==> src/rtl/alu_issue_stage_if.sv <==
// Bundle between decode/register-read and the ALU issue slot: the upstream beat,
// the downstream issued beat and both handshakes. o_illegal exists only with ALU_ISSUE_TRAP_EN.
interface alu_issue_stage_if #(
  parameter int XLEN = 32
);
  logic            i_flush;
  logic            i_valid;
  logic            o_ready;
  logic [31:0]     i_instr;
  logic [XLEN-1:0] i_pc;
  logic [XLEN-1:0] i_rs1_data;
  logic [XLEN-1:0] i_rs2_data;
  logic [XLEN-1:0] i_imm;
  logic            o_valid;
  logic            i_ready;
  logic [XLEN-1:0] o_a;
  logic [XLEN-1:0] o_b;
  logic [3:0]      o_alucontrol;
  logic [4:0]      o_rd;
  logic            o_regwrite;
  logic            o_is_branch;
  logic [XLEN-1:0] o_rs2_store;
`ifdef ALU_ISSUE_TRAP_EN
  logic            o_illegal;
`endif

  // The issue stage itself.
  modport slave (
    input  i_flush, i_valid, i_instr, i_pc, i_rs1_data, i_rs2_data, i_imm, i_ready,
    output o_ready, o_valid, o_a, o_b, o_alucontrol, o_rd, o_regwrite, o_is_branch,
`ifdef ALU_ISSUE_TRAP_EN
    output o_illegal,
`endif
    output o_rs2_store
  );

  // Whoever drives the stage: decode upstream and execute downstream.
  modport master (
    output i_flush, i_valid, i_instr, i_pc, i_rs1_data, i_rs2_data, i_imm, i_ready,
    input  o_ready, o_valid, o_a, o_b, o_alucontrol, o_rd, o_regwrite, o_is_branch,
`ifdef ALU_ISSUE_TRAP_EN
    input  o_illegal,
`endif
    input  o_rs2_store
  );
endinterface

==> src/rtl/alu_issue_stage.sv <==
// RV32I ALU issue stage: decodes ALU op and operands into a one-entry ID->EX slot with
// valid/ready, stall and flush. Define ALU_ISSUE_TRAP_EN to register an o_illegal flag.
module alu_issue_stage #(
  parameter int XLEN = 32
) (
  input logic              i_clk,
  input logic              i_rst,
  alu_issue_stage_if.slave bus
);

  typedef enum logic [3:0] {
    ALU_ADD    = 4'b0000,
    ALU_SLL    = 4'b0001,
    ALU_LT     = 4'b0010,
    ALU_LTU    = 4'b0011,
    ALU_XOR    = 4'b0100,
    ALU_SRL    = 4'b0101,
    ALU_OR     = 4'b0110,
    ALU_AND    = 4'b0111,
    ALU_SUB    = 4'b1000,
    ALU_SRA    = 4'b1001,
    ALU_BPS2   = 4'b1010,
    ALU_EQUAL  = 4'b1011,
    ALU_NEQUAL = 4'b1100,
    ALU_GE     = 4'b1101,
    ALU_GEU    = 4'b1111
  } alu_op_e;

  localparam logic [6:0] OP_R      = 7'b0110011;
  localparam logic [6:0] OP_IMM    = 7'b0010011;
  localparam logic [6:0] OP_LOAD   = 7'b0000011;
  localparam logic [6:0] OP_STORE  = 7'b0100011;
  localparam logic [6:0] OP_LUI    = 7'b0110111;
  localparam logic [6:0] OP_AUIPC  = 7'b0010111;
  localparam logic [6:0] OP_JAL    = 7'b1101111;
  localparam logic [6:0] OP_JALR   = 7'b1100111;
  localparam logic [6:0] OP_BRANCH = 7'b1100011;

  localparam logic [XLEN-1:0] LINK_OFFSET = XLEN'(4);

  // Shared funct3 map for register and immediate arithmetic; alt picks SUB/SRA.
  function automatic alu_op_e arith_op(input logic [2:0] f3, input logic alt);
    case (f3)
      3'b000:  arith_op = alt ? ALU_SUB : ALU_ADD;
      3'b001:  arith_op = ALU_SLL;
      3'b010:  arith_op = ALU_LT;
      3'b011:  arith_op = ALU_LTU;
      3'b100:  arith_op = ALU_XOR;
      3'b101:  arith_op = alt ? ALU_SRA : ALU_SRL;
      3'b110:  arith_op = ALU_OR;
      default: arith_op = ALU_AND;
    endcase
  endfunction

  logic [6:0] opcode;
  logic [2:0] funct3;
  logic [6:0] funct7;
  logic [4:0] rd_field;

  assign opcode   = bus.i_instr[6:0];
  assign funct3   = bus.i_instr[14:12];
  assign funct7   = bus.i_instr[31:25];
  assign rd_field = bus.i_instr[11:7];

  alu_op_e         op_d,  op_q;
  logic [XLEN-1:0] a_d,   a_q;
  logic [XLEN-1:0] b_d,   b_q;
  logic [XLEN-1:0] st_d,  st_q;
  logic [4:0]      rd_q;
  logic            wr_d,  wr_q;
  logic            br_d,  br_q;
  logic            ill_d;
  logic            valid_d, valid_q;
  logic            accept;

  always_comb begin
    // NOTE: every decode output gets a default before the case so no path infers a latch.
    op_d  = ALU_ADD;
    a_d   = bus.i_rs1_data;
    b_d   = bus.i_imm;
    st_d  = '0;
    wr_d  = 1'b0;
    br_d  = 1'b0;
    ill_d = 1'b0;

    case (opcode)
      OP_R: begin
        b_d  = bus.i_rs2_data;
        wr_d = 1'b1;
        if (funct7 == 7'h00) begin
          op_d = arith_op(funct3, 1'b0);
        end else if (funct7 == 7'h20 && (funct3 == 3'b000 || funct3 == 3'b101)) begin
          op_d = arith_op(funct3, 1'b1);
        end else begin
          ill_d = 1'b1;
        end
      end
      OP_IMM: begin
        wr_d = 1'b1;
        op_d = arith_op(funct3, (funct3 == 3'b101) && funct7[5]);
        if (funct3 == 3'b001 && funct7 != 7'h00) ill_d = 1'b1;
        if (funct3 == 3'b101 && funct7 != 7'h00 && funct7 != 7'h20) ill_d = 1'b1;
      end
      OP_LOAD:  wr_d = 1'b1;
      OP_STORE: st_d = bus.i_rs2_data;
      OP_LUI: begin
        op_d = ALU_BPS2;
        wr_d = 1'b1;
      end
      OP_AUIPC: begin
        a_d  = bus.i_pc;
        wr_d = 1'b1;
      end
      OP_JAL, OP_JALR: begin
        a_d  = bus.i_pc;
        b_d  = LINK_OFFSET;
        wr_d = 1'b1;
      end
      OP_BRANCH: begin
        b_d  = bus.i_rs2_data;
        br_d = 1'b1;
        case (funct3)
          3'b000:  op_d = ALU_EQUAL;
          3'b001:  op_d = ALU_NEQUAL;
          3'b100:  op_d = ALU_LT;
          3'b101:  op_d = ALU_GE;
          3'b110:  op_d = ALU_LTU;
          3'b111:  op_d = ALU_GEU;
          default: ill_d = 1'b1;
        endcase
      end
      default: ill_d = 1'b1;
    endcase

    // Illegal beats still issue, but as a harmless non-writing ADD.
    if (ill_d) begin
      op_d = ALU_ADD;
      wr_d = 1'b0;
      br_d = 1'b0;
    end
    if (rd_field == 5'd0) wr_d = 1'b0;
  end

  assign bus.o_ready = ~valid_q | bus.i_ready;
  assign accept      = bus.i_valid & bus.o_ready & ~bus.i_flush;

  always_comb begin
    valid_d = valid_q;
    if (bus.i_flush)       valid_d = 1'b0;
    else if (accept)       valid_d = 1'b1;
    else if (bus.i_ready)  valid_d = 1'b0;
  end

  always_ff @(posedge i_clk) begin
    // NOTE: sequential state uses non-blocking assignments so every register samples pre-edge values.
    if (i_rst) valid_q <= 1'b0;
    else       valid_q <= valid_d;
  end

  // Payload loads only on accept, which holds it stable through a stall; flush leaves it stale.
  always_ff @(posedge i_clk) begin
    if (i_rst) begin
      op_q  <= ALU_ADD;
      a_q   <= '0;
      b_q   <= '0;
      st_q  <= '0;
      rd_q  <= '0;
      wr_q  <= 1'b0;
      br_q  <= 1'b0;
    end else if (accept) begin
      op_q  <= op_d;
      a_q   <= a_d;
      b_q   <= b_d;
      st_q  <= st_d;
      rd_q  <= rd_field;
      wr_q  <= wr_d;
      br_q  <= br_d;
    end
  end

`ifdef ALU_ISSUE_TRAP_EN
  logic ill_q;

  always_ff @(posedge i_clk) begin
    if (i_rst)       ill_q <= 1'b0;
    else if (accept) ill_q <= ill_d;
  end

  assign bus.o_illegal = ill_q;
`endif

  assign bus.o_valid      = valid_q;
  assign bus.o_a          = a_q;
  assign bus.o_b          = b_q;
  assign bus.o_alucontrol = op_q;
  assign bus.o_rd         = rd_q;
  assign bus.o_regwrite   = wr_q;
  assign bus.o_is_branch  = br_q;
  assign bus.o_rs2_store  = st_q;

endmodule

==> src/flat_wrapper.sv <==
// flat-port wrapper written by rule: the top's interface ports become plain ports
module alu_issue_stage_flat 
#(
  parameter int XLEN = 32
)
  (i_clk, i_rst, bus_i_flush, bus_i_valid, bus_i_instr, bus_i_pc, bus_i_rs1_data, bus_i_rs2_data, bus_i_imm, bus_i_ready, bus_o_ready, bus_o_valid, bus_o_a, bus_o_b, bus_o_alucontrol, bus_o_rd, bus_o_regwrite, bus_o_is_branch, bus_o_rs2_store);
  alu_issue_stage_if #(.XLEN(XLEN)) bus_i ();
  input logic i_clk;
  input logic i_rst;
  input wire logic [$bits(bus_i.i_flush)-1:0] bus_i_flush;
  input wire logic [$bits(bus_i.i_valid)-1:0] bus_i_valid;
  input wire logic [$bits(bus_i.i_instr)-1:0] bus_i_instr;
  input wire logic [$bits(bus_i.i_pc)-1:0] bus_i_pc;
  input wire logic [$bits(bus_i.i_rs1_data)-1:0] bus_i_rs1_data;
  input wire logic [$bits(bus_i.i_rs2_data)-1:0] bus_i_rs2_data;
  input wire logic [$bits(bus_i.i_imm)-1:0] bus_i_imm;
  input wire logic [$bits(bus_i.i_ready)-1:0] bus_i_ready;
  output wire logic [$bits(bus_i.o_ready)-1:0] bus_o_ready;
  output wire logic [$bits(bus_i.o_valid)-1:0] bus_o_valid;
  output wire logic [$bits(bus_i.o_a)-1:0] bus_o_a;
  output wire logic [$bits(bus_i.o_b)-1:0] bus_o_b;
  output wire logic [$bits(bus_i.o_alucontrol)-1:0] bus_o_alucontrol;
  output wire logic [$bits(bus_i.o_rd)-1:0] bus_o_rd;
  output wire logic [$bits(bus_i.o_regwrite)-1:0] bus_o_regwrite;
  output wire logic [$bits(bus_i.o_is_branch)-1:0] bus_o_is_branch;
  output wire logic [$bits(bus_i.o_rs2_store)-1:0] bus_o_rs2_store;
  assign bus_i.i_flush = bus_i_flush;
  assign bus_i.i_valid = bus_i_valid;
  assign bus_i.i_instr = bus_i_instr;
  assign bus_i.i_pc = bus_i_pc;
  assign bus_i.i_rs1_data = bus_i_rs1_data;
  assign bus_i.i_rs2_data = bus_i_rs2_data;
  assign bus_i.i_imm = bus_i_imm;
  assign bus_i.i_ready = bus_i_ready;
  assign bus_o_ready = bus_i.o_ready;
  assign bus_o_valid = bus_i.o_valid;
  assign bus_o_a = bus_i.o_a;
  assign bus_o_b = bus_i.o_b;
  assign bus_o_alucontrol = bus_i.o_alucontrol;
  assign bus_o_rd = bus_i.o_rd;
  assign bus_o_regwrite = bus_i.o_regwrite;
  assign bus_o_is_branch = bus_i.o_is_branch;
  assign bus_o_rs2_store = bus_i.o_rs2_store;
  alu_issue_stage #(.XLEN(XLEN)) u_core (.i_clk(i_clk), .i_rst(i_rst), .bus(bus_i));
endmodule
==> config.mk <==
export PLATFORM = asap7
export DESIGN_NAME = alu_issue_stage_flat
export DESIGN_NICKNAME = d
export VERILOG_FILES = /design/src/rtl/alu_issue_stage_if.sv /design/src/rtl/alu_issue_stage.sv /design/src/flat_wrapper.sv
export SDC_FILE = /design/constraint.sdc
export NUM_CORES = 1
export LEC_CHECK = 0
export BUFFER_PORTS_ARGS = -buffer_cell BUFx4_ASAP7_75t_R
export CORE_UTILIZATION = 54
export CORNER = BC
export DETAILED_ROUTE_END_ITERATION = 12
export PLACE_DENSITY = 0.88
export SLEW_MARGIN = 20
export SYNTH_ARGS = -nofsm -noshare
export SYNTH_HDL_FRONTEND = slang
export SYNTH_SLANG_ARGS = --single-unit
==> constraint.sdc <==
# times in ps, capacitances in fF
create_clock -name i_clk -period 350 [get_ports i_clk]
set_input_delay 70 -clock i_clk [delete_from_list [all_inputs] [get_ports i_clk]]
set_output_delay 70 -clock i_clk [all_outputs]
set_load 1 [all_outputs]
# Word-level counts from Yosys, hierarchy flattened
# Index checks and enable logic that the tools add are counted.
[classes]
n_eq_ne = 18
n_mux = 26
n_bitwise = 5
reduce_logical = 18
[ops]
columns = ["cell", "count"]
rows = [
  ["2-to-1 mux 32 bit", 2],
  ["one-hot mux 32 bit (2 select lines)", 1],
  ["one-hot mux 4 bit (7 select lines)", 2],
  ["equality test 7 x 6 -> 1 bit, second input constant", 4],
  ["one-hot mux 4 bit (6 select lines)", 1],
  ["equality test 7 bit, second input constant", 3],
  ["one-hot mux 3 bit (7 select lines)", 1],
  ["2-to-1 mux 4 bit", 5],
  ["one-hot mux 4 bit (4 select lines)", 1],
  ["equality test 7 x 5 -> 1 bit, second input constant", 2],
  ["equality test 3 bit, second input constant", 4],
  ["2-to-1 mux 1 bit", 12],
  ["OR reduction 6 bit", 2],
  ["equality test 7 x 2 -> 1 bit, second input constant", 1],
  ["logical NOT 7 bit", 1],
  ["!= test 7 x 6 -> 1 bit, second input constant", 1],
  ["nonzero test 7 bit", 1],
  ["OR reduction 7 bit", 1],
  ["equality test 3 x 2 -> 1 bit, second input constant", 2],
  ["OR reduction 2 bit", 3],
  ["logical AND 1 bit", 5],
  ["logical NOT 5 bit", 1],
  ["one-hot mux 1 bit (4 select lines)", 1],
  ["equality test 3 x 1 -> 1 bit, second input constant", 1],
  ["7 further kinds", 9],
]
[totals]
register_bits = 108
inputBits = 165
word_cells = 75

# Depth between registers and ports, before layout
# Gate-level depths: netlist of the first run.
[logic_depth]
word_depth = 8
ltp_mapped = 8

# Worst setup path before layout of the first run
# No wires, ideal clock.
[synth_path]
path_kind = "input -> register"
from = "in bus_i_instr[1]"
to = "reg u_core.a_q[10] (netlist: u_core.bus.o_a[10])"
arrival_ps = 210.2
t_required_ps = 336.8
setup_slack_ps = 126.6
cell_stages = 8
path_cell_list = "AND2x4 AND4x1 AO32x1 BUFx6f BUFx12f NAND2x1 OA211x2 AOI211x1"
[synth_via]
elab_chain_cells = 3
elab_cells_between_ends = 5
classes_between = "eq/ne: 3; mux: 1; reduce/logical: 1"
[synth_lines]
columns = ["item", "line_no", "rtl"]
rows = [
  ["from (decl)", "flat_wrapper.sv:12", "input wire logic [$bits(bus_i.i_instr)-1:0] bus_i_instr;"],
  ["equality test 7 x 5 -> 1 bit or equality test 7 bit (tied branches)", "alu_issue_stage.sv:86", "case (opcode)"],
  ["OR reduction 3 bit (no source line) (*)", "n/a", ""],
  ["2-to-1 mux 32 bit (*)", "alu_issue_stage.sv:86", ""],
  ["to (signal assigned)", "alu_issue_stage.sv:164", "a_q <= '0;"],
  ["to (signal assigned)", "alu_issue_stage.sv:172", "a_q <= a_d;"],
  ["to (decl)", "alu_issue_stage.sv:66", "logic [XLEN-1:0] a_d, a_q;"],
]
# Every way passes the cells marked *; elsewhere a longest branch is shown, timed or not.
# A chain may end at the register's enable or synchronous reset.

# Final worst setup path of the first run
[layout_path]
from = "in bus_i_instr[1]"
to = "reg u_core.a_q[31] (netlist: u_core.bus.o_a[31])"
# Same word-level chain as after synthesis.

==> reports/qor.json, run 1 <==
{
  "global_route": {
    "via_count_of_the_first_global_routing_pass": 6668,
    "global_route.overflow_total": 0,
    "grt_start_max_net_pins": 64,
    "grt_first_pass_wirelength_um": 3270,
    "grt_util_all_layers_pct": 12.2
  },
  "setup_path": {
    "worstPathCellList": "BUFx4 -> AND2x4 -> AND4x1 -> AO32x2 -> BUFx6f -> NAND2x1 -> OA211x2 -> AOI211x1",
    "slack_of_the_worst_reg_to_reg_path_ps": 118,
    "ff2ff_path_depth": 4,
    "critPathLaunchType": "primary input",
    "cp.buffers_inverters": 2,
    "cp_slowest_stage_delay_ps": 42,
    "timing.critical_path.max_delay_family": "compound AO/OA/AOI/OAI gates",
    "critPathRequiredTime_ps": 387,
    "critical_path.slowest_cell": "AO32x2_ASAP7_75t_R",
    "rr_startpoint": "u_core.bus.o_valid",
    "worst_setup_path_end_kind": "flip-flop",
    "r2r-end": "u_core.bus.o_a[10]",
    "timing_worst_setup_path_type": "in -> reg",
    "critical_path_peak_fanout": 34,
    "arrival_ps": 269
  },
  "yosys": {
    "synth-compound-area-share_pct": 25.0,
    "post-synth-top-area-cell": "DFFHQNx1_ASAP7_75t_R",
    "ys.warnings.count": 1,
    "total_nets_after_synthesis": 846,
    "dominantRegCellSynth": "DFFHQNx1_ASAP7_75t_R",
    "netlist.area_leader.share_pct": 38.4,
    "postSynthCellCount": 681,
    "synth_area_leaders": "DFFHQNx1_ASAP7_75t_R (38%), INVx1_ASAP7_75t_R (8.1%), AND2x2_ASAP7_75t_R (7.3%)",
    "main_combinational_cell_family_by_area_after_synthesis": "compound AO/OA/AOI/OAI gates",
    "ys_seq_elements": 108,
    "asyncSetResetFlopFracSynth_pct": 0,
    "yosys.area_share.xor_xnor_pct": 0.391,
    "synthAdderAreaFrac_pct": 0,
    "sequential_share_of_the_synthesized_area_pct": 38.4,
    "synthMostInstantiatedCell": "INVx1_ASAP7_75t_R",
    "post_synth_instance_area_um2": 82.0,
    "synthSimpleGateAreaFrac_pct": 22.6,
    "synth.cells.most_frequent": "INVx1_ASAP7_75t_R (151), DFFHQNx1_ASAP7_75t_R (108), AND2x2_ASAP7_75t_R (68), AND3x1_ASAP7_75t_R (67), BUFx2_ASAP7_75t_R (48)",
    "syn_area_per_cell_um2": 0.120,
    "ys_types": 27
  },
  "placed_design": {
    "placed_cell_area_um2": 108,
    "gp_routability_congestion": 0.601,
    "numPlacedInstances": 991,
    "io_buffer_count": 263,
    "detailedPlace.worstSlack_ps": 75.4,
    "post-dp-hpwl_um": 1570
  },
  "pwr": {
    "static-leakage-power_nw": 73.1,
    "max-vdd-ir-drop_uv": 2970,
    "fin_total_pwr_mw": 1.04,
    "power.density_cell_area_mw_per_mm2": 9360
  },
  "die": {
    "chipHeight_um": 14.3,
    "core_region_area_um2": 149,
    "placement_rows": 45,
    "io_pins": 274,
    "start_util_pct": 55.0,
    "die_area_um2": 205,
    "floorplan.die.width_um": 14.3
  },
  "status": {
    "run_status": "finished, final reports clean"
  },
  "final_layout": {
    "areaGrowthSynthToFinish_pct": 35.1,
    "design_area_um2": 111,
    "layout.cells.non_filler": 1007,
    "diodes": 0,
    "fin_util_pct": 74.4,
    "number_of_fill_cells": 773,
    "drive_gt1_share_pct": 45.9,
    "nets": 1077
  },
  "sta": {
    "fin_worst_skew_ps": 3.79,
    "final-setup-viol-count": 0,
    "report.final.slew_viol_count": 0,
    "slew-limit-headroom_pct": 63.3,
    "finalWorstPathRequiredPeriod_ps": 233,
    "clock.fmax_mhz": 4300,
    "rsz0062_at_grt": "no",
    "postLayoutSetupSlackWorst_ps": 117,
    "setup_total_negative_slack_ps": 0,
    "min_period_over_period_pct": 66.5,
    "hold_slack_ps": 40.5,
    "timing_worst_slew_pin_value_ps": 117,
    "finalHoldViolCount": 0
  },
  "clock_tree": {
    "holdBufCountCts": 0,
    "ctsHtreeMaxLevel": 3,
    "post_cts.repair.setup_buffers": 0,
    "max-clock-path-buffers": 2,
    "clock_sink_count": 108,
    "cts.clk_slew.worst_paths_ps": 23,
    "cts_root_buf": "BUFx4_ASAP7_75t_R",
    "cts_made_buffers": 9,
    "cts_tree": "built",
    "count_of_cells_resized_by_post_cts_repair": 0,
    "clk_latency_ps": 51
  },
  "detailed_routing": {
    "detailroute.via_count": 7039,
    "final_antenna_net_count": 0,
    "dr.pass1.iters": 4,
    "drt_first_iter_violations": 239,
    "totalWireLength_um": 2070,
    "vias_per_cell": 6.99,
    "routed_wire_length_per_instance_um": 2.06,
    "drc_errors": 0
  },
  "min_path": {
    "timing.hold.worst.start": "u_core.bus.o_a[0]",
    "timing.hold.worst.class": "reg -> reg",
    "worst_hold_path.endpoint": "u_core.bus.o_a[0]",
    "worstHoldPathCells": 1
  },
  "flow_run": {
    "drv.max_cap_violation_count": 0
  }
}
[power by group]
group          switching (mW)  leakage, nW  internal, mW
clock                   0.167         2.19         0.172
combinational          0.0821         53.2         0.120
sequential            0.00926         17.7         0.486
total                   0.259         73.1         0.778
[routing by layer]
metal	up-vias	GRT usage [%]	wire [um]
M6	0	0	0
M2	3603	26.0	739
M3	575	22.7	937
M1	2720	-	-
M4	139	6.25	275
M7	-	0	0
M5	2	5.10	120
[cell families (layout without fill, tap and decap cells)]
family | count (synthesis) | in the layout
flip-flops | 108 | 108
XOR/XNOR | 2 | 2
AND/OR/NAND/NOR | 205 | 205
AO/OA/AOI/OAI | 162 | 162
buffers and inverters | 204 | 440
[layout make-up]
| class | instances | area [um2] | share of cell area [%] |
|---|---|---|---|
| clock inverter | 3 | 0.539 | 0.487 |
| timing repair buffer | 273 | 28.0 | 25.3 |
| inverter | 151 | 6.60 | 5.96 |
| clock buffer | 13 | 2.14 | 1.93 |
| tap | 90 | 2.62 | 2.37 |
| sequential | 108 | 31.5 | 28.4 |
| multi-input combinational | 369 | 39.4 | 35.5 |
[how the worst max path moves through the flow]
stage                             from                  to  slack, ps  cells after the start
floorplan               bus_i_instr[1]  u_core.bus.o_a[10]        127                      8
global placement           bus_i_flush  u_core.bus.o_b[28]         79                      7
detailed placement         bus_i_flush  u_core.bus.o_b[15]         75                      7
CTS                     bus_i_instr[1]   u_core.bus.o_a[3]        125                      8
global route        u_core.bus.o_valid  u_core.bus.o_b[11]        114                      5
finish                  bus_i_instr[1]  u_core.bus.o_a[31]        117                      8
[cells in the final DEF, fill, tap and decap left out, types with 4 or more instances in the layout]
cell type and count:
OR2x2_ASAP7_75t_R 5, BUFx6f_ASAP7_75t_R 5, AO221x1_ASAP7_75t_R 32, DFFHQNx1_ASAP7_75t_R 108, NAND2x1_ASAP7_75t_R 38, AOI211x1_ASAP7_75t_R 33, OA21x2_ASAP7_75t_R 13, INVx1_ASAP7_75t_R 151
AO32x1_ASAP7_75t_R 4, BUFx3_ASAP7_75t_R 5, NOR2x1_ASAP7_75t_R 6, BUFx4_ASAP7_75t_R 272, AND3x1_ASAP7_75t_R 67, AO21x1_ASAP7_75t_R 36, OA211x2_ASAP7_75t_R 41, AND2x2_ASAP7_75t_R 68
AND4x1_ASAP7_75t_R 8
[state kept, by name (all words and copies together), names as in the netlist]
signal / flops
u_core.bus.o_alucontrol: 4
u_core.bus.o_a: 32
u_core.bus.o_rs2_store: 32
u_core.bus.o_regwrite: 1
u_core.bus.o_valid: 1
u_core.bus.o_b: 32
u_core.bus.o_rd: 5
u_core.bus.o_is_branch: 1
[worst register-to-register path, stage by stage (launching register included)]
cell	delay, ps
DFFHQNx1_ASAP7_75t_R	45
OA211x2_ASAP7_75t_R	52
BUFx6f_ASAP7_75t_R	43
OA211x2_ASAP7_75t_R	67
AOI211x1_ASAP7_75t_R	11
Power figures use the tool's default switching activity.
==> run 2, diff against run 1 <==
- CORE_UTILIZATION: 54 -> 50
- PLACE_DENSITY: 0.88 -> 0.83
- clock period: 350 -> 240 ps (I/O delays scaled with it)
==> run 2 against run 1 <==
Effect of this change: clock skew down 0.73 ps; cell count grew 1.1%; critical path depth decreased by 3; count of clock-buffer cells in the layout grew 1; non-clock buffer count grew 7; combinational power is 47% higher; sequential cell count is the same; sequential power grew 46%; core utilization is 5.3 points lower; largest power group unchanged.
==> reports/qor.json, run 2 (synthesis gave the netlist of run 1 again) <==
{
  "die": {
    "chipHeight": {"value": 14.8, "unit": "um", "change": "+3.4%"},
    "placement_rows": {"value": 47, "change": "+4.4%"},
    "io_pins": {"value": 274, "change": "unchanged"},
    "die_area": {"value": 219, "unit": "um2", "change": "+6.9%"},
    "floorplan.die.width": {"value": 14.8, "unit": "um", "change": "+3.4%"},
    "start_util": {"value": 50.7, "unit": "%", "change": "-4.4 points"},
    "core_region_area": {"value": 162, "unit": "um2", "change": "+8.6%"}
  },
  "pwr": {
    "power.density_cell_area": {"value": 13700, "unit": "mW/mm2", "change": "+46%"},
    "static-leakage-power": {"value": 74.3, "unit": "nW", "change": "+1.7%"},
    "fin_total_pwr": {"value": 1.53, "unit": "mW", "change": "+48%"},
    "max-vdd-ir-drop": {"value": 4710, "unit": "uV", "change": "+59%"}
  },
  "final_layout": {
    "number_of_fill_cells": {"value": 837, "change": "+8.3%"},
    "diodes": {"value": 0, "change": "unchanged"},
    "nets": {"value": 1084, "change": "+0.65%"},
    "drive_gt1_share": {"value": 46.3, "unit": "%", "change": "+0.41 points"},
    "fin_util": {"value": 69.1, "unit": "%", "change": "-5.3 points"},
    "most_common_cell_after_layout_fill_and_taps_aside": "BUFx4_ASAP7_75t_R",
    "mostFrequentLayoutCells": "BUFx4_ASAP7_75t_R (272), INVx1_ASAP7_75t_R (151), DFFHQNx1_ASAP7_75t_R (108)",
    "areaGrowthSynthToFinish_pct": 36.3
  },
  "sta": {
    "slew-limit-headroom": {"value": 68.4, "unit": "%", "change": "+5.1 points"},
    "final-setup-viol-count": {"value": 0, "change": "unchanged"},
    "setup_total_negative_slack": {"value": 0, "unit": "ps", "change": "unchanged"},
    "min_period_over_period_pct": 83.0,
    "finalHoldViolCount": {"value": 0, "change": "unchanged"},
    "finalWorstPathRequiredPeriod_ps": 199,
    "report.final.slew_viol_count": {"value": 0, "change": "unchanged"},
    "timing_worst_slew_pin_value": {"value": 101, "unit": "ps", "change": "-16.3 ps"},
    "fin_worst_skew": {"value": 3.05, "unit": "ps", "change": "-0.733 ps"},
    "clock.fmax_mhz": 5020,
    "rsz0062_at_grt": "no"
  },
  "clock_tree": {
    "count_of_cells_resized_by_post_cts_repair": {"value": 0, "change": "unchanged"},
    "cts_tree": "built",
    "cts.clk_slew.worst_paths": {"value": 22, "unit": "ps", "change": "about the same"},
    "clk_latency": {"value": 49, "unit": "ps", "change": "about the same"},
    "clock_sink_count": {"value": 108, "change": "unchanged"},
    "max-clock-path-buffers": {"value": 2, "change": "unchanged"},
    "cts_root_buf": "BUFx4_ASAP7_75t_R",
    "ctsHtreeMaxLevel": {"value": 3, "change": "unchanged"},
    "post_cts.repair.setup_buffers": {"value": 0, "change": "unchanged"},
    "cts_made_buffers": {"value": 9, "change": "unchanged"},
    "holdBufCountCts": {"value": 0, "change": "unchanged"}
  },
  "detailed_routing": {
    "detailroute.wirelength.m3": {"value": 839, "unit": "um", "change": "-10%"},
    "detailroute.via_count": {"value": 6799, "change": "-3.4%"},
    "drc_errors": {"value": 0, "change": "unchanged"},
    "vias_per_cell": {"value": 6.68, "change": "-4.5%"},
    "m2_length": {"value": 716, "unit": "um", "change": "-3.1%"},
    "routed_wire_length_per_instance": {"value": 1.98, "unit": "um", "change": "-3.7%"},
    "totalWireLength": {"value": 2020, "unit": "um", "change": "-2.6%"},
    "wl_m4": {"value": 342, "unit": "um", "change": "+24%"},
    "drt_first_iter_violations": {"value": 201, "change": "-16%"},
    "final_antenna_net_count": {"value": 0, "change": "unchanged"},
    "dr.pass1.iters": {"value": 4, "change": "unchanged"}
  },
  "flow_run": {
    "drv.max_cap_violation_count": {"value": 0, "change": "unchanged"}
  },
  "setup_path": {
    "timing_worst_setup_path_type": "reg -> reg",
    "critical_path_peak_fanout": {"value": 37, "change": "+8.8%"},
    "worstPathCellList": "NOR2x1 -> OR3x2 -> BUFx6f -> AO221x1 -> AND2x2",
    "cp_slowest_stage_delay": {"value": 46, "unit": "ps", "change": "+4 ps"},
    "rr_startpoint": "u_core.bus.o_valid",
    "critPathLaunchType": "flip-flop",
    "critical_path.slowest_cell": "DFFHQNx1_ASAP7_75t_R",
    "critical_path_startpoint": "u_core.bus.o_valid",
    "worst_setup_path_end_kind": "flip-flop",
    "slack_of_the_worst_reg_to_reg_path": {"value": 41, "unit": "ps", "change": "-77 ps"},
    "critPathRequiredTime": {"value": 290, "unit": "ps", "change": "-97 ps"},
    "arrival": {"value": 249, "unit": "ps", "change": "-20 ps"}
  },
  "global_route": {
    "grt_start_max_net_pins": {"value": 52, "change": "-19%"},
    "grt_first_pass_wirelength": {"value": 3120, "unit": "um", "change": "-4.6%"},
    "via_count_of_the_first_global_routing_pass": {"value": 6491, "change": "-2.7%"},
    "global_route.overflow_total": {"value": 0, "change": "unchanged"},
    "grt_util_all_layers": {"value": 11.2, "unit": "%", "change": "-0.98 points"}
  },
  "min_path": {
    "timing.hold.worst.class": "in -> reg",
    "timing.hold.worst.start": "bus_i_valid"
  },
  "placed_design": {
    "post-dp-hpwl": {"value": 1520, "unit": "um", "change": "-3.2%"},
    "gp_routability_congestion": {"value": 0.572, "change": "-4.9%"},
    "io_buffer_count": {"value": 263, "change": "unchanged"}
  },
  "status": {
    "run_status": "finished, final reports clean"
  }
}
-- run 2: worst max-delay path: cells and delay by family, from the launching register on --
family | cells | cell delay (ps)
AND/OR/NAND/NOR | 3 | 75
flip-flops | 1 | 46
AO/OA/AOI/OAI | 1 | 29
buffers and inverters | 1 | 27
-- run 2: worst paths after layout --
kind / to / depth (start not counted)
worst max-delay path: u_core.bus.o_b[29] / 5
worst min-delay path: u_core.bus.o_valid / 2
worst max register to register: u_core.bus.o_b[29] / 5
worst min register to register: u_core.bus.o_a[24] / 1
-- run 2: stage by stage --
stage	area, um2	cells	hold WS [ps]	setup slack [ps]
5_1_grt	112	1018	18.3	38.8
3_3_place_gp	109	1002	40.1	12.8
4_1_cts	112	1018	20.7	51.4
3_5_place_dp	109	1002	40.0	11.9
2_1_floorplan	82.0	681	39.0	38.6
6_report	112	1018	23.1	40.8
-- run 2: layout make-up --
cell class                 instances  area, um2  area share, %
inverter                         151       6.60           5.91
timing repair buffer             280       28.9           25.9
sequential                       108       31.5           28.2
clock inverter                     2      0.175          0.157
tap                               94       2.74           2.45
multi-input combinational        369       39.4           35.2
clock buffer                      14       2.42           2.17
-- run 2: report_power, final --
group | internal, mW | total [mW] | switching, mW
clock network | 0.277 | 0.513 | 0.236
registers | 0.708 | 0.722 | 0.0135
logic | 0.178 | 0.296 | 0.118
total | 1.16 | 1.53 | 0.368
-- run 2: per-layer routing --
metal	global-route usage [%]	vias to the layer above
M2	24.6	3421
M6	0	0
M7	0	-
M3	19.7	509
M5	4.38	2
M1	-	2734
M4	6.76	133
==> run 3, diff against run 2 <==
- clock period: 240 -> 199 ps (I/O delays scaled with it)
==> run 3 against run 2 <==
Effect of this change: global-route usage shrank 0.11 points; final area grew 2.9%; critical path depth is the same; largest cell class unchanged; hold slack lost 9.0 ps; non-clock buffer count grew 31.
==> reports/qor.json, run 3 (synthesis gave the netlist of run 1 again) <==
{
  "status": {
    "run_status": "finished, final reports clean"
  },
  "final_layout": {
    "design_area": {"value": 115, "unit": "um2", "change": "+2.9%"},
    "layout.cells.non_filler": {"value": 1048, "change": "+2.9%"},
    "diodes": {"value": 0, "change": "unchanged"},
    "number_of_fill_cells": {"value": 856, "change": "+2.3%"},
    "most_common_cell_after_layout_fill_and_taps_aside": "BUFx4_ASAP7_75t_R",
    "drive_gt1_share": {"value": 48.0, "unit": "%", "change": "+1.7 points"},
    "mostFrequentLayoutCells": "BUFx4_ASAP7_75t_R (272), INVx1_ASAP7_75t_R (151), DFFHQNx1_ASAP7_75t_R (108)",
    "areaGrowthSynthToFinish_pct": 40.2,
    "nets": {"value": 1115, "change": "+2.9%"}
  },
  "detailed_routing": {
    "detailroute.via_count": {"value": 6919, "change": "+1.8%"},
    "routed_wire_length_per_instance": {"value": 1.93, "unit": "um", "change": "-2.5%"},
    "final_antenna_net_count": {"value": 0, "change": "unchanged"},
    "totalWireLength": {"value": 2030, "unit": "um", "change": "+0.40%"},
    "drt_first_iter_violations": {"value": 197, "change": "-2.0%"},
    "m2_length": {"value": 714, "unit": "um", "change": "-0.28%"},
    "vias_per_cell": {"value": 6.60, "change": "-1.1%"},
    "detailroute.wirelength.m3": {"value": 846, "unit": "um", "change": "+0.83%"},
    "drc_errors": {"value": 0, "change": "unchanged"},
    "dr.pass1.iters": {"value": 4, "change": "unchanged"},
    "wl_m4": {"value": 338, "unit": "um", "change": "-1.2%"}
  },
  "setup_path": {
    "critPathRequiredTime": {"value": 237, "unit": "ps", "change": "-53 ps"},
    "critical_path_startpoint": "u_core.bus.o_valid",
    "timing.critical_path.max_delay_family": "simple AND/OR/NAND/NOR gates",
    "r2r-end": "u_core.bus.o_a[20]",
    "worstPathCellList": "NOR2x1 -> OR3x2 -> BUFx6f -> BUFx3 -> AOI211x1",
    "ff2ff_path_depth": {"value": 5, "change": "unchanged"},
    "slack_of_the_worst_reg_to_reg_path": {"value": 20, "unit": "ps", "change": "-20 ps"},
    "cp.buffers_inverters": {"value": 2, "change": "+1"},
    "timing_worst_setup_path_type": "reg -> reg",
    "critical_path_peak_fanout": {"value": 20, "change": "-46%"},
    "critPathLaunchType": "flip-flop",
    "rr_startpoint": "u_core.bus.o_valid",
    "arrival": {"value": 216, "unit": "ps", "change": "-33 ps"},
    "worst_setup_path_end_kind": "flip-flop",
    "cp_slowest_stage_delay": {"value": 46, "unit": "ps", "change": "about the same"},
    "timing.critical_path.depth": {"value": 5, "change": "unchanged"},
    "critical_path.slowest_cell": "DFFHQNx1_ASAP7_75t_R"
  },
  "placed_design": {
    "post-dp-hpwl": {"value": 1580, "unit": "um", "change": "+4.0%"},
    "io_buffer_count": {"value": 263, "change": "unchanged"},
    "numPlacedInstances": {"value": 1033, "change": "+3.1%"},
    "placed_cell_area": {"value": 112, "unit": "um2", "change": "+2.8%"},
    "gp_routability_congestion": {"value": 0.568, "change": "-0.77%"}
  },
  "min_path": {
    "worstHoldPathCells": {"value": 2, "change": "unchanged"},
    "timing.hold.worst.start": "bus_i_valid",
    "timing.hold.worst.class": "in -> reg",
    "worst_hold_path.endpoint": "u_core.bus.o_valid"
  },
  "sta": {
    "rsz0062_at_grt": "no",
    "min_period_over_period": {"value": 89.8, "unit": "%", "change": "+6.8 points"},
    "setup_total_negative_slack": {"value": 0, "unit": "ps", "change": "unchanged"},
    "report.final.slew_viol_count": {"value": 0, "change": "unchanged"},
    "final-setup-viol-count": {"value": 0, "change": "unchanged"},
    "hold_slack": {"value": 14.0, "unit": "ps", "change": "-9.02 ps"},
    "finalWorstPathRequiredPeriod": {"value": 179, "unit": "ps", "change": "-20.6 ps"},
    "fin_worst_skew": {"value": 3.53, "unit": "ps", "change": "+0.473 ps"},
    "slew-limit-headroom": {"value": 70.0, "unit": "%", "change": "+1.6 points"},
    "finalHoldViolCount": {"value": 0, "change": "unchanged"},
    "clock.fmax": {"value": 5600, "unit": "MHz", "change": "+12%"},
    "timing_worst_slew_pin_value": {"value": 96.0, "unit": "ps", "change": "-5.09 ps"}
  },
  "pwr": {
    "power.clock.fraction": {"value": 32.2, "unit": "%", "change": "-1.3 points"},
    "share_comb_of_total_power": {"value": 20.3, "unit": "%", "change": "+0.9 points"},
    "p_seq_share": {"value": 47.5, "unit": "%", "change": "+0.3 points"},
    "internal_power": {"value": 1.37, "unit": "mW", "change": "+18%"},
    "power.density_cell_area": {"value": 16000, "unit": "mW/mm2", "change": "+17%"},
    "static-leakage-power": {"value": 77.2, "unit": "nW", "change": "+3.8%"},
    "max-vdd-ir-drop": {"value": 6670, "unit": "uV", "change": "+42%"},
    "power.net_switching": {"value": 0.461, "unit": "mW", "change": "+25%"},
    "p_sw_share": {"value": 25.1, "unit": "%", "change": "+1.1 points"}
  },
  "clock_tree": {
    "clk_latency": {"value": 50, "unit": "ps", "change": "about the same"},
    "holdBufCountCts": {"value": 0, "change": "unchanged"},
    "post_cts.repair.setup_buffers": {"value": 0, "change": "unchanged"},
    "cts.clk_slew.worst_paths": {"value": 23, "unit": "ps", "change": "about the same"},
    "count_of_cells_resized_by_post_cts_repair": {"value": 0, "change": "unchanged"},
    "cts_tree": "built",
    "cts_made_buffers": {"value": 9, "change": "unchanged"},
    "ctsHtreeMaxLevel": {"value": 3, "change": "unchanged"},
    "cts_root_buf": "BUFx4_ASAP7_75t_R",
    "clock_sink_count": {"value": 108, "change": "unchanged"},
    "max-clock-path-buffers": {"value": 2, "change": "unchanged"}
  },
  "die": {
    "io_pins": {"value": 274, "change": "unchanged"},
    "start_util": {"value": 50.7, "unit": "%", "change": "unchanged"},
    "floorplan.die.width": {"value": 14.8, "unit": "um", "change": "unchanged"},
    "placement_rows": {"value": 47, "change": "unchanged"},
    "core_region_area": {"value": 162, "unit": "um2", "change": "unchanged"},
    "chipHeight": {"value": 14.8, "unit": "um", "change": "unchanged"},
    "die_area": {"value": 219, "unit": "um2", "change": "unchanged"}
  },
  "global_route": {
    "grt_first_pass_wirelength": {"value": 3100, "unit": "um", "change": "-0.64%"},
    "grt_start_max_net_pins": {"value": 45, "change": "-13%"},
    "via_count_of_the_first_global_routing_pass": {"value": 6623, "change": "+2.0%"},
    "global_route.overflow_total": {"value": 0, "change": "unchanged"},
    "grt_util_all_layers": {"value": 11.1, "unit": "%", "change": "-0.11 points"}
  },
  "flow_run": {
    "drv.max_cap_violation_count": {"value": 0, "change": "unchanged"}
  }
}
## run 3: cell type report
cell class	count	area [um2]	share of cell area (%)
Timing Repair Buffer	311	31.9	27.8
Clock buffer	12	2.03	1.76
Clock inverter	3	0.773	0.673
Sequential cell	108	31.5	27.4
Multi-Input combinational cell	369	39.4	34.2
Inverter	151	6.60	5.75
Tap cell	94	2.74	2.39
## run 3: metal layers
layer	up-vias	GRT usage, %
M1	2795	-
M2	3456	24.5
M3	531	19.8
M4	135	6.16
M5	2	4.44
M6	0	0
M7	-	0
## run 3: power groups by stage
stage / sequential (mW) / clock, mW / combinational, mW
3_5_place_dp: 0.903 / 0 / 0.373
2_1_floorplan: 0.901 / 0 / 0.168
4_1_cts: 0.871 / 0.596 / 0.374
5_1_grt: 0.873 / 0.616 / 0.388
3_3_place_gp: 0.903 / 0 / 0.372
6_report: 0.871 / 0.591 / 0.373
## run 3: worst max-delay path by stage
stage	end	slack [ps]
floorplan	u_core.bus.o_a[10]	6
global placement	u_core.bus.o_a[16]	-13
detailed placement	u_core.bus.o_a[19]	-14
CTS	bus_o_ready	20
global route	u_core.bus.o_a[22]	14
finish	u_core.bus.o_a[20]	20
## run 3: through the flow
| stage | total power [mW] | util, % | worst slack (ps) |
|---|---|---|---|
| finish | 1.83 | 71.1 | 20.3 |
| CTS | 1.84 | 71.1 | 19.7 |
| detailed placement | 1.28 | 69.3 | -14.5 |
| floorplan | 1.07 | - | 5.83 |
| global placement | 1.27 | 69.3 | -13.2 |
| global route | 1.88 | 71.1 | 13.9 |
